[config.mk]
export PLATFORM = asap7
export DESIGN_NAME = dual_issue_ctrl
export DESIGN_NICKNAME = d
export VERILOG_FILES = /design/src/rtl/dual_issue_ctrl.sv
export SDC_FILE = /design/constraint.sdc
export NUM_CORES = 1
export LEC_CHECK = 0
export BUFFER_PORTS_ARGS = -buffer_cell BUFx2_ASAP7_75t_R
export CAP_MARGIN = 10
export CELL_PAD_IN_SITES_DETAIL_PLACEMENT = 0
export CELL_PAD_IN_SITES_GLOBAL_PLACEMENT = 1
export CORE_ASPECT_RATIO = 1.25
export CORE_MARGIN = 1
export CORE_UTILIZATION = 25
export CORNER = TC
export DETAILED_ROUTE_END_ITERATION = 8
export PLACE_DENSITY = 0.52
export SLEW_MARGIN = 20
export SYNTH_ARGS = -nofsm -noshare
export SYNTH_HDL_FRONTEND = slang
export SYNTH_SLANG_ARGS = --single-unit
[constraint.sdc]
# times in ps, capacitances in fF
create_clock -name clk -period 590 [get_ports clk]
set_clock_uncertainty 20 [all_clocks]
set_input_delay 29.5 -clock clk [delete_from_list [all_inputs] [get_ports clk]]
set_output_delay 29.5 -clock clk [all_outputs]
set_load 2 [all_outputs]
[src/rtl/dual_issue_ctrl.sv]
`default_nettype none
// ============================================================================
// Module   : dual_issue_ctrl
// Purpose  : Holds one fetched instruction pair and issues it in order to two
//            pipes, splitting the pair when the dependence checker says so.
//            Optional counters enabled by macro DUAL_ISSUE_STATS_EN.
// Revision : 1.0 - initial release
// ============================================================================
module dual_issue_ctrl #(
  parameter int INS_WIDTH = 32
) (
  input  logic                 clk,
  input  logic                 reset,
  input  logic                 fetch_valid,
  input  logic [INS_WIDTH-1:0] fetch_ins_1,
  input  logic [INS_WIDTH-1:0] fetch_ins_2,
  output logic                 fetch_ready,
  input  logic                 both_stall,
  input  logic                 single_stall,
  output logic [INS_WIDTH-1:0] cand_ins_1,
  output logic [INS_WIDTH-1:0] cand_ins_2,
  output logic                 cand_valid_1,
  output logic                 cand_valid_2,
  output logic                 single_stall_reg,
  output logic                 issue_valid_1,
  output logic                 issue_valid_2,
  output logic [INS_WIDTH-1:0] issue_ins_1,
  output logic [INS_WIDTH-1:0] issue_ins_2
`ifdef DUAL_ISSUE_STATS_EN
  ,
  output logic [15:0]          stat_both_stall,
  output logic [15:0]          stat_single_stall,
  output logic [15:0]          stat_issued
`endif
);

  typedef enum logic [1:0] {
    ST_EMPTY  = 2'd0,
    ST_PAIR   = 2'd1,
    ST_SECOND = 2'd2
  } state_e;

  state_e                 state_q, state_d;
  logic [INS_WIDTH-1:0]   ins1_q, ins1_d;
  logic [INS_WIDTH-1:0]   ins2_q, ins2_d;
  logic                   iss1_d, iss2_d;
  logic                   accept_w;
  logic [INS_WIDTH-1:0]   issue_ins_1_d, issue_ins_2_d;

  always_comb begin
    state_d     = state_q;
    fetch_ready = 1'b0;
    iss1_d      = 1'b0;
    iss2_d      = 1'b0;
    case (state_q)
      ST_EMPTY: begin
        // Stall verdicts are meaningless without a held pair.
        fetch_ready = 1'b1;
        if (fetch_valid) state_d = ST_PAIR;
      end
      ST_PAIR: begin
        if (both_stall) begin
          state_d = ST_PAIR;
        end else if (single_stall) begin
          iss1_d  = 1'b1;
          state_d = ST_SECOND;
        end else begin
          iss1_d      = 1'b1;
          iss2_d      = 1'b1;
          fetch_ready = 1'b1;
          state_d     = fetch_valid ? ST_PAIR : ST_EMPTY;
        end
      end
      ST_SECOND: begin
        if (!both_stall && !single_stall) begin
          iss2_d      = 1'b1;
          fetch_ready = 1'b1;
          state_d     = fetch_valid ? ST_PAIR : ST_EMPTY;
        end
      end
      default: state_d = ST_EMPTY;
    endcase
  end

  assign accept_w      = fetch_valid && fetch_ready;
  assign ins1_d        = accept_w ? fetch_ins_1 : ins1_q;
  assign ins2_d        = accept_w ? fetch_ins_2 : ins2_q;
  assign issue_ins_1_d = iss1_d ? ins1_q : '0;
  assign issue_ins_2_d = iss2_d ? ins2_q : '0;

  assign cand_valid_1     = (state_q == ST_PAIR);
  assign cand_valid_2     = (state_q != ST_EMPTY);
  assign cand_ins_1       = cand_valid_1 ? ins1_q : '0;
  assign cand_ins_2       = cand_valid_2 ? ins2_q : '0;
  assign single_stall_reg = (state_q == ST_SECOND);

  always_ff @(posedge clk or posedge reset) begin
    if (reset) begin
      state_q       <= ST_EMPTY;
      ins1_q        <= '0;
      ins2_q        <= '0;
      issue_valid_1 <= 1'b0;
      issue_valid_2 <= 1'b0;
      issue_ins_1   <= '0;
      issue_ins_2   <= '0;
    end else begin
      state_q       <= state_d;
      ins1_q        <= ins1_d;
      ins2_q        <= ins2_d;
      issue_valid_1 <= iss1_d;
      issue_valid_2 <= iss2_d;
      issue_ins_1   <= issue_ins_1_d;
      issue_ins_2   <= issue_ins_2_d;
    end
  end

`ifdef DUAL_ISSUE_STATS_EN
  logic [16:0] issued_sum_w;
  logic        both_evt_w;
  logic        single_evt_w;

  assign both_evt_w   = (state_q != ST_EMPTY) && both_stall;
  assign single_evt_w = (state_q == ST_PAIR) && !both_stall && single_stall;
  // A pair can add two at once, so clamp through a 17-bit sum.
  assign issued_sum_w = {1'b0, stat_issued} + {15'd0, iss1_d} + {15'd0, iss2_d};

  always_ff @(posedge clk or posedge reset) begin
    if (reset) begin
      stat_both_stall   <= 16'd0;
      stat_single_stall <= 16'd0;
      stat_issued       <= 16'd0;
    end else begin
      if (both_evt_w && stat_both_stall != 16'hFFFF)
        stat_both_stall <= stat_both_stall + 16'd1;
      if (single_evt_w && stat_single_stall != 16'hFFFF)
        stat_single_stall <= stat_single_stall + 16'd1;
      stat_issued <= issued_sum_w[16] ? 16'hFFFF : issued_sum_w[15:0];
    end
  end
`endif

endmodule
`default_nettype wire

==> results of run 1 <==
cells in the mapped netlist:
master / count / share of area [%]
DFFASRHQNx1: 132 / 59
NOR2x1: 129 / 13
INVx1: 74 / 3.8
NAND2x1: 66 / 6.9
OA22x2: 64 / 11
BUFx2: 26 / 2.3
BUFx6f: 6 / 1.0
AO32x1: 2 / 0.28
NAND2x2: 2 / 0.35
AND2x2: 1 / 0.10
AND2x4: 1 / 0.17
AO21x1: 1 / 0.10
AO21x2: 1 / 0.12
BUFx12f: 1 / 0.31
OA211x2: 1 / 0.14
OAI21x1: 1 / 0.14
OR3x1: 1 / 0.10
TIEHIx1: 1 / 0.052
XOR2x2: 1 / 0.19
layer usage:
layer / vias up / GRT usage (%)
M3: 317 / 13.5
M4: 103 / 3.81
M5: 0 / 2.13
M1: 2637 / -
M6: 0 / 0
M7: - / 0
M2: 3658 / 12.4
stage by stage:
stage	std cells	hold slack, ps
after floorplan	642	15.8
after global placement	967	36.9
after detailed placement	967	37.0
after CTS	1199	-30.8
after global routing	1270	1.52
final	1270	8.58
where the power goes:
| group | switching, mW | internal, mW | total (mW) | leakage [nW] |
|---|---|---|---|---|
| combinational | 0.186 | 0.199 | 0.385 | 60.7 |
| clock | 0.108 | 0.163 | 0.271 | 7.30 |
| sequential | 0.0622 | 0.308 | 0.370 | 22.5 |
| total | 0.356 | 0.669 | 1.03 | 90.5 |
kinds of logic (layout without fill, tap and decap cells):
| family | count (synthesis) | count (layout) |
|---|---|---|
| AO/OA/AOI/OAI | 70 | 70 |
| XOR/XNOR | 1 | 1 |
| buffers and inverters | 107 | 585 |
| flip-flops | 132 | 132 |
| other | 1 | 132 |
| AND/OR/NAND/NOR | 200 | 200 |
state kept, by name, indices dropped and copies added (netlist names):
name	flops
ins1_q	32
ins2_q	32
issue_ins_1	32
issue_ins_2	32
issue_valid_1	1
issue_valid_2	1
state_q	2
area by class of cell:
type	instances	area [um^2]	area share (%)
Tie cell	132	5.77	4.37
Tap cell	150	4.37	3.31
Inverter	74	3.28	2.48
Multi-Input combinational cell	271	27.8	21.1
Clock buffer	25	4.62	3.50
Timing Repair Buffer	480	35.7	27.0
Sequential cell	132	50.0	37.9
Clock inverter	6	0.496	0.375
critical path: stages (launching register included):
cell,delay (ps)
DFFASRHQNx1,79
INVx1,31
NAND2x1,17
BUFx3,70
NOR2x1,29
BUFx2,29
worst paths after layout:
| kind | start | slack (ps) | to | depth (start not counted) |
|---|---|---|---|---|
| min in group asynchronous | reset | 17 | issue_ins_2[28]$_DFF_PP0_ | 7 |
| max reg2reg | state_q[1]$_DFFE_PP0P_ | 190 | ins1_q[17]$_DFFE_PP0P_ | 6 |
| max in group asynchronous | reset | 453 | issue_ins_1[29]$_DFF_PP0_ | 7 |
| min | both_stall | 9 | state_q[0]$_DFFE_PP0P_ | 5 |
| max | state_q[0]$_DFFE_PP0P_ | 188 | cand_ins_1[27] | 5 |
| min reg2reg | ins2_q[7]$_DFFE_PP0P_ | 43 | issue_ins_2[7]$_DFF_PP0_ | 1 |
repair_timing:
item | 4_1_cts | 5_1_grt
hold endpoints to repair | 125 | 122
hold buffers | 201 | 69
endpoints found under the setup margin | 0 | 0
==> results.sh, run 1 <==
export IMPL_coreArea_um2=331
export IMPL_finalCriticalPeriod_ps=402
export IMPL_hpwl_um=1390
export IMPL_netlist_instances=511
export IMPL_synth_comb_area_leader="simple AND/OR/NAND/NOR gates"
export IMPL_drive_above_1_share_pct=52.1
export IMPL_drt_wl_total_um=2200
export IMPL_firstDrtPassIters=4
export IMPL_wl_per_cell_um=1.73
export IMPL_path_clk_slew_ps=14
export IMPL_yosys_area_share_simple_pct=21.0
export IMPL_fillers=1738
export IMPL_tns_ps=0
export IMPL_pre_cts_slack_ps=204
export IMPL_arrival_ps=353
export IMPL_m3_length_um=1110
export IMPL_worst_slew_pin_slew_ps=194
export IMPL_cts_root_buf="BUFx4"
export IMPL_synth_xor_area_share_pct=0.191
export IMPL_area_growth_pct=57.0
export IMPL_startpoint_type="register"
export IMPL_cts_max_level=4
export IMPL_top_layer="M5"
export IMPL_cts_sinks=132
export IMPL_ys_seq_area_share_pct=59.4
export IMPL_wl_m2_um=793
export IMPL_synth_compound_area_share_pct=11.9
export IMPL_viasPerCell=5.29
export IMPL_finalSetupViolCount=0
export IMPL_grt_ovfl_total=0
export IMPL_fin_crit_sh_pct=68.2
export IMPL_grt_max_degree=74
export IMPL_dieArea_um2=415
export IMPL_total_power_mw=1.03
export IMPL_hold_path_class="primary input to register"
export IMPL_start_util_pct=25.4
export IMPL_layout_commonest_cell="BUFx2"
export IMPL_required_ps=541
export IMPL_syn_area_um2=84.2
export IMPL_vdd_drop_max_mv=2.26
export IMPL_post_cts_setup_buffer_count=0
export IMPL_fin_nets=1177
export IMPL_status="finished, final reports clean"
export IMPL_ant_nets=0
export IMPL_track_usage_pct=6.49
export IMPL_cts_tree="built"
export IMPL_max_slew_margin_pct=39.4
export IMPL_synth_fa_ha_area_share_pct=0
export IMPL_clockBufferDepth=2
export IMPL_synth_cell_types=19
export IMPL_synth_area_per_cell_um2=0.165
export IMPL_synth_warnings=1
export IMPL_dr_wl_m4_um=214
export IMPL_drc=0
export IMPL_drt_initial_drc_count=98
export IMPL_max_cap_violations=0
export IMPL_die_w_um=18.4
export IMPL_io_pins=203
export IMPL_num_rows=75
export IMPL_fin_area_um2=132
export IMPL_utilization_pct=39.9
export IMPL_die_h_um=22.5
export IMPL_ys_ff_latch=132
export IMPL_p_leak_nw=90.5
export IMPL_rsz0062_at_grt="no"
export IMPL_mostFrequentLayoutCells="BUFx2 (473), DFFASRHQNx1 (132), TIEHIx1 (132)"
export IMPL_cp_end_kind="output port"
export IMPL_grt_first_pass_wirelength_um=3350
export IMPL_vias=6715
export IMPL_critPathKind="register to output port"
export IMPL_powerDensity_nw_per_um2=7760
export IMPL_worst_slack_ps=188
export IMPL_gp_congestion=0.520
export IMPL_slew_viol_final=0
export IMPL_crit_fanout=33
export IMPL_numCtsBuffers=17
export IMPL_grt_pass1_vias=6398
export IMPL_insertedDiodeCount=0
export IMPL_hold_violations=0
export IMPL_io_buffers=202
export IMPL_fmax_mhz=2490
export IMPL_place_area_um2=107
export IMPL_insertion_delay_ps=85
(Power assumes the default switching activity.)
==> run 2, diff against run 1 <==
clock period = 420 ps   (was 590 ps; I/O delays follow)
==> run 2 against run 1 <==
  * Final area increased by 1.2%
  * Non-clock buffer count up 15
  * Combinational power is 41% higher
  * Clock-buffer cell count is 3 higher
  * Global-route usage up 0.14 points
  * Register-to-register slack worse by 98 ps
  * Via count increased by 1.2%
  * Sequential share of layout area shrank 0.46 points
  * Flip-flop and latch count is the same
==> results.sh, run 2 (synthesized netlist as in run 1, its figures left out) <==
export IMPL_status="finished, final reports clean"
export IMPL_fin_nets=1192
export IMPL_grt_max_degree=65
export IMPL_drt_wl_total_um=2250
export IMPL_hold_path_class="primary input to register"
export IMPL_layout_commonest_cell="BUFx2"
export IMPL_track_usage_pct=6.63
export IMPL_hold_path_end="ins1_q[19]$_DFFE_PP0P_"
export IMPL_fin_area_um2=134
export IMPL_io_pins=203
export IMPL_arrival_ps=349
export IMPL_critPathKind="register to output port"
export IMPL_instances_no_fill=1286
export IMPL_m3_length_um=1150
export IMPL_p_leak_nw=92.2
export IMPL_wl_per_cell_um=1.75
export IMPL_rr_endpoint="ins1_q[18]$_DFFE_PP0P_"
export IMPL_grt_pass1_vias=6496
export IMPL_slew_viol_final=0
export IMPL_coreArea_um2=331
export IMPL_ant_nets=0
export IMPL_insertion_delay_ps=85
export IMPL_fillers=1783
export IMPL_drive_above_1_share_pct=52.7
export IMPL_insertedDiodeCount=0
export IMPL_power_frac_comb_pct=36.7
export IMPL_cts_root_buf="BUFx4"
export IMPL_rr_worst_depth=6
export IMPL_finalCriticalPeriod_ps=390
export IMPL_cts_tree="built"
export IMPL_die_w_um=18.4
export IMPL_r2r_slack_ps=92
export IMPL_mostFrequentLayoutCells="BUFx2 (484), DFFASRHQNx1 (132), TIEHIx1 (132)"
export IMPL_fmax_mhz=2560
export IMPL_grt_ovfl_total=0
export IMPL_gp_congestion=0.525
export IMPL_max_slew_margin_pct=47.7
export IMPL_worst_slew_pin_slew_ps=167
export IMPL_utilization_pct=40.4
export IMPL_dr_wl_m4_um=193
export IMPL_numCtsBuffers=17
export IMPL_rsz0062_at_grt="no"
export IMPL_p_int_uw=980
export IMPL_drc=0
export IMPL_hold_worst_slack_ps=7.21
export IMPL_vdd_drop_max_mv=3.80
export IMPL_wl_m2_um=810
export IMPL_drt_initial_drc_count=93
export IMPL_powerDensity_nw_per_um2=11100
export IMPL_max_cap_violations=0
export IMPL_grt_first_pass_wirelength_um=3440
export IMPL_switchingPower_uw=500
export IMPL_cts_max_level=4
export IMPL_start_util_pct=25.4
export IMPL_tns_ps=0
export IMPL_dp_cells=971
export IMPL_cts_sinks=132
export IMPL_hpwl_um=1440
export IMPL_cp_end_kind="output port"
export IMPL_dieArea_um2=415
export IMPL_viasPerCell=5.28
export IMPL_startpoint_type="register"
export IMPL_fin_crit_sh_pct=92.9
export IMPL_area_growth_pct=58.9
export IMPL_place_area_um2=107
export IMPL_p_clk_share_pct=28.2
export IMPL_finalSetupViolCount=0
export IMPL_netSwitchingFraction_pct=33.8
export IMPL_num_rows=75
export IMPL_path_clk_slew_ps=15
export IMPL_min_path_cells=6
export IMPL_die_h_um=22.5
export IMPL_vias=6794
export IMPL_hold_start="fetch_ins_1[19]"
export IMPL_post_cts_setup_buffer_count=0
export IMPL_hold_violations=0
export IMPL_sequentialPowerShare_pct=35.1
export IMPL_r2r_start="state_q[1]$_DFFE_PP0P_"
export IMPL_crit_fanout=33
export IMPL_firstDrtPassIters=4
export IMPL_io_buffers=202
export IMPL_clockBufferDepth=2
export IMPL_required_ps=379
-- run 2: timing repair --
| item | CTS | global route |
|---|---|---|
| endpoints found under the hold margin | 159 | 66 |
| setup endpoints to repair | 0 | 0 |
| hold buffers | 203 | 80 |
-- run 2: power groups by stage --
stage	Sequential [mW]	Clock, mW	Combinational [mW]
6_report	0.519	0.418	0.543
5_1_grt	0.527	0.439	0.578
4_1_cts	0.520	0.427	0.539
3_5_place_dp	0.527	0	0.455
3_3_place_gp	0.527	0	0.455
2_1_floorplan	0.519	0	0.315
-- run 2: routing by layer --
metal	global-route usage (%)	up-vias	share of wire, %
M6	0	0	0
M2	13.1	3689	36
M7	0	-	0
M3	13.9	332	51
M1	-	2668	-
M4	3.30	105	8.6
M5	2.13	0	4.0
-- run 2: how the worst max path moves through the flow --
| stage | start | to | slack, ps |
|---|---|---|---|
| after floorplan | reset | ins1_q[0]$_DFFE_PP0P_ | 23 |
| after global placement | state_q[1]$_DFFE_PP0P_ | ins1_q[22]$_DFFE_PP0P_ | 112 |
| after detailed placement | state_q[1]$_DFFE_PP0P_ | ins1_q[21]$_DFFE_PP0P_ | 111 |
| after CTS | state_q[0]$_DFFE_PP0P_ | cand_ins_1[6] | 24 |
| after global routing | state_q[0]$_DFFE_PP0P_ | cand_ins_1[17] | 7 |
| final | state_q[0]$_DFFE_PP0P_ | cand_ins_1[6] | 30 |
-- run 2: layout make-up --
cell class | instances | area, um^2 | share of cell area [%]
Tap cell | 150 | 4.37 | 3.27
Timing Repair Buffer | 495 | 36.7 | 27.5
Tie cell | 132 | 5.77 | 4.32
Clock buffer | 28 | 5.44 | 4.07
Clock inverter | 4 | 0.306 | 0.229
Inverter | 74 | 3.28 | 2.45
Sequential cell | 132 | 50.0 | 37.4
Multi-Input combinational cell | 271 | 27.8 | 20.8
-- run 2: stage by stage --
step / power, mW / setup WS, ps
final: 1.48 / 29.8
after global routing: 1.54 / 7.33
after CTS: 1.49 / 24.3
after detailed placement: 0.982 / 111
after global placement: 0.982 / 112
after floorplan: 0.834 / 23.2
-- run 2: worst max-delay path: stages, from the launching register on --
cell         delay, ps
DFFASRHQNx1         78
INVx1               31
NAND2x1             17
BUFx3               67
NOR2x1              29
BUFx2               29
==> run 3, diff against run 2 <==
CORE_ASPECT_RATIO = 0.6   (was 1.25)
==> run 3 against run 2 <==
  * The flow now finishes with violations (negative hold slack)
  * Wire length up 4.3%
  * Clock-buffer cell count down 4
  * Flip-flop and latch count unchanged
  * Die area up 0.48%
  * Non-clock buffer count down 11
  * Utilization down 0.44 points
  * Sequential power about the same
  * Setup slack better by 23 ps
  * Critical path type unchanged
  * Critical endpoint is now cand_ins_1[14]
  * Largest power group unchanged
==> results.sh, run 3 (synthesized netlist as in run 1, its figures left out) <==
export IMPL_num_rows=52
export IMPL_arrival_ps=326
export IMPL_wl_per_cell_um=1.91
export IMPL_die_h_um=16.2
export IMPL_cts_root_buf="BUFx8"
export IMPL_cts_sinks=132
export IMPL_drt_wl_total_um=2350
export IMPL_gp_congestion=0.526
export IMPL_cts_max_level=4
export IMPL_fmax_mhz=2730
export IMPL_rsz0062_at_grt="no"
export IMPL_slew_viol_final=0
export IMPL_r2r_start="state_q[1]$_DFFE_PP0P_"
export IMPL_critPathKind="register to output port"
export IMPL_start_util_pct=25.3
export IMPL_finalSetupViolCount=0
export IMPL_grt_pass1_vias=6587
export IMPL_layout_commonest_cell="BUFx2"
export IMPL_area_growth_pct=57.6
export IMPL_clockBufferDepth=2
export IMPL_rr_worst_depth=6
export IMPL_max_slew_margin_pct=51.3
export IMPL_hpwl_um=1530
export IMPL_final_seq_area_um2=50.0
export IMPL_required_ps=379
export IMPL_grt_ovfl_total=0
export IMPL_hold_violations=2
export IMPL_drc=0
export IMPL_status="finished, violations left"
export IMPL_drt_initial_drc_count=143
export IMPL_firstDrtPassIters=4
export IMPL_worst_slack_ps=53.3
export IMPL_fin_area_um2=133
export IMPL_powerDensity_nw_per_um2=11800
export IMPL_total_power_mw=1.56
export IMPL_hold_worst_slack_ps=-0.295
export IMPL_multiInputGateArea_um2=27.8
export IMPL_numCtsBuffers=17
export IMPL_place_area_um2=106
export IMPL_cts_hold_buf=195
export IMPL_post_cts_setup_buffer_count=0
export IMPL_path_clk_slew_ps=12
export IMPL_cp_end_kind="output port"
export IMPL_io_buffers=202
export IMPL_max_cap_violations=0
export IMPL_fin_crit_sh_pct=87.3
export IMPL_insertedDiodeCount=0
export IMPL_startpoint_type="register"
export IMPL_viasPerCell=5.62
export IMPL_tns_ps=0
export IMPL_pre_cts_slack_ps=97.4
export IMPL_hold_path_class="primary input to asynchronous set/reset pin"
export IMPL_vias=6898
export IMPL_crit_fanout=22
export IMPL_grt_first_pass_wirelength_um=3500
export IMPL_mostFrequentLayoutCells="BUFx2 (473), DFFASRHQNx1 (132), TIEHIx1 (132)"
export IMPL_r2r_slack_ps=74
export IMPL_grt_max_degree=70
export IMPL_ant_nets=0
export IMPL_finalCriticalPeriod_ps=367
export IMPL_insertion_delay_ps=79
export IMPL_dieArea_um2=416
export IMPL_track_usage_pct=6.78
export IMPL_cts_tree="built"
export IMPL_worst_slew_pin_slew_ps=156
export IMPL_p_leak_nw=93.3
export IMPL_vdd_drop_max_mv=3.09
export IMPL_rr_endpoint="ins2_q[6]$_DFFE_PP0P_"
export IMPL_cts_resized=0
export IMPL_fillers=1729
export IMPL_drive_above_1_share_pct=52.2
export IMPL_coreArea_um2=332
export IMPL_die_w_um=25.7
export IMPL_io_pins=203
export IMPL_fin_nets=1181
export IMPL_violations="negative hold slack"
==> run 3: final cells by class <==
class	instances	share of cell area (%)
timing repair buffer	484	27.0
tie	132	4.35
inverter	74	2.47
sequential	132	37.7
tap	104	2.29
clock buffer	24	4.79
multi-input combinational	271	21.0
clock inverter	7	0.418
==> run 3: how the worst max path moves through the flow <==
| stage | from | endpoint | slack, ps | cells after the start |
|---|---|---|---|---|
| 3_5_place_dp | state_q[1]$_DFFE_PP0P_ | ins2_q[7]$_DFFE_PP0P_ | 97 | 5 |
| 3_3_place_gp | state_q[1]$_DFFE_PP0P_ | ins2_q[7]$_DFFE_PP0P_ | 102 | 5 |
| 4_1_cts | state_q[0]$_DFFE_PP0P_ | cand_ins_1[4] | 45 | 5 |
| 6_report | state_q[0]$_DFFE_PP0P_ | cand_ins_1[14] | 53 | 5 |
| 5_1_grt | state_q[0]$_DFFE_PP0P_ | cand_ins_1[4] | 31 | 5 |
| 2_1_floorplan | reset | ins1_q[0]$_DFFE_PP0P_ | 23 | 1 |
==> run 3: metal layers <==
layer	routed length (um)	part of all wire [%]	GRT usage, %
M2	976	42	15.5
M6	0	0	0
M4	168	7.2	2.94
M5	122	5.2	2.44
M7	0	0	0
M3	1080	46	12.6
==> run 3: worst max-delay path, stage by stage (launching register included) <==
cell	delay, ps
DFFASRHQNx1	79
INVx1	31
NAND2x1	22
BUFx3	56
NOR2x1	24
BUFx2	27
==> run 3: power by group <==
group	leakage (nW)	switching (mW)	internal (mW)	total, mW
clock network	10.4	0.177	0.321	0.497
logic	60.4	0.265	0.280	0.546
registers	22.5	0.0881	0.433	0.521
==> run 3: metrics by stage <==
| step | cells | util [%] | hold WS, ps |
|---|---|---|---|
| floorplan | 642 | - | 7.30 |
| global placement | 928 | 32.0 | 28.5 |
| detailed placement | 928 | 32.0 | 28.5 |
| CTS | 1154 | 38.3 | -48.6 |
| global route | 1228 | 39.9 | 4.70 |
| finish | 1228 | 39.9 | -0.295 |
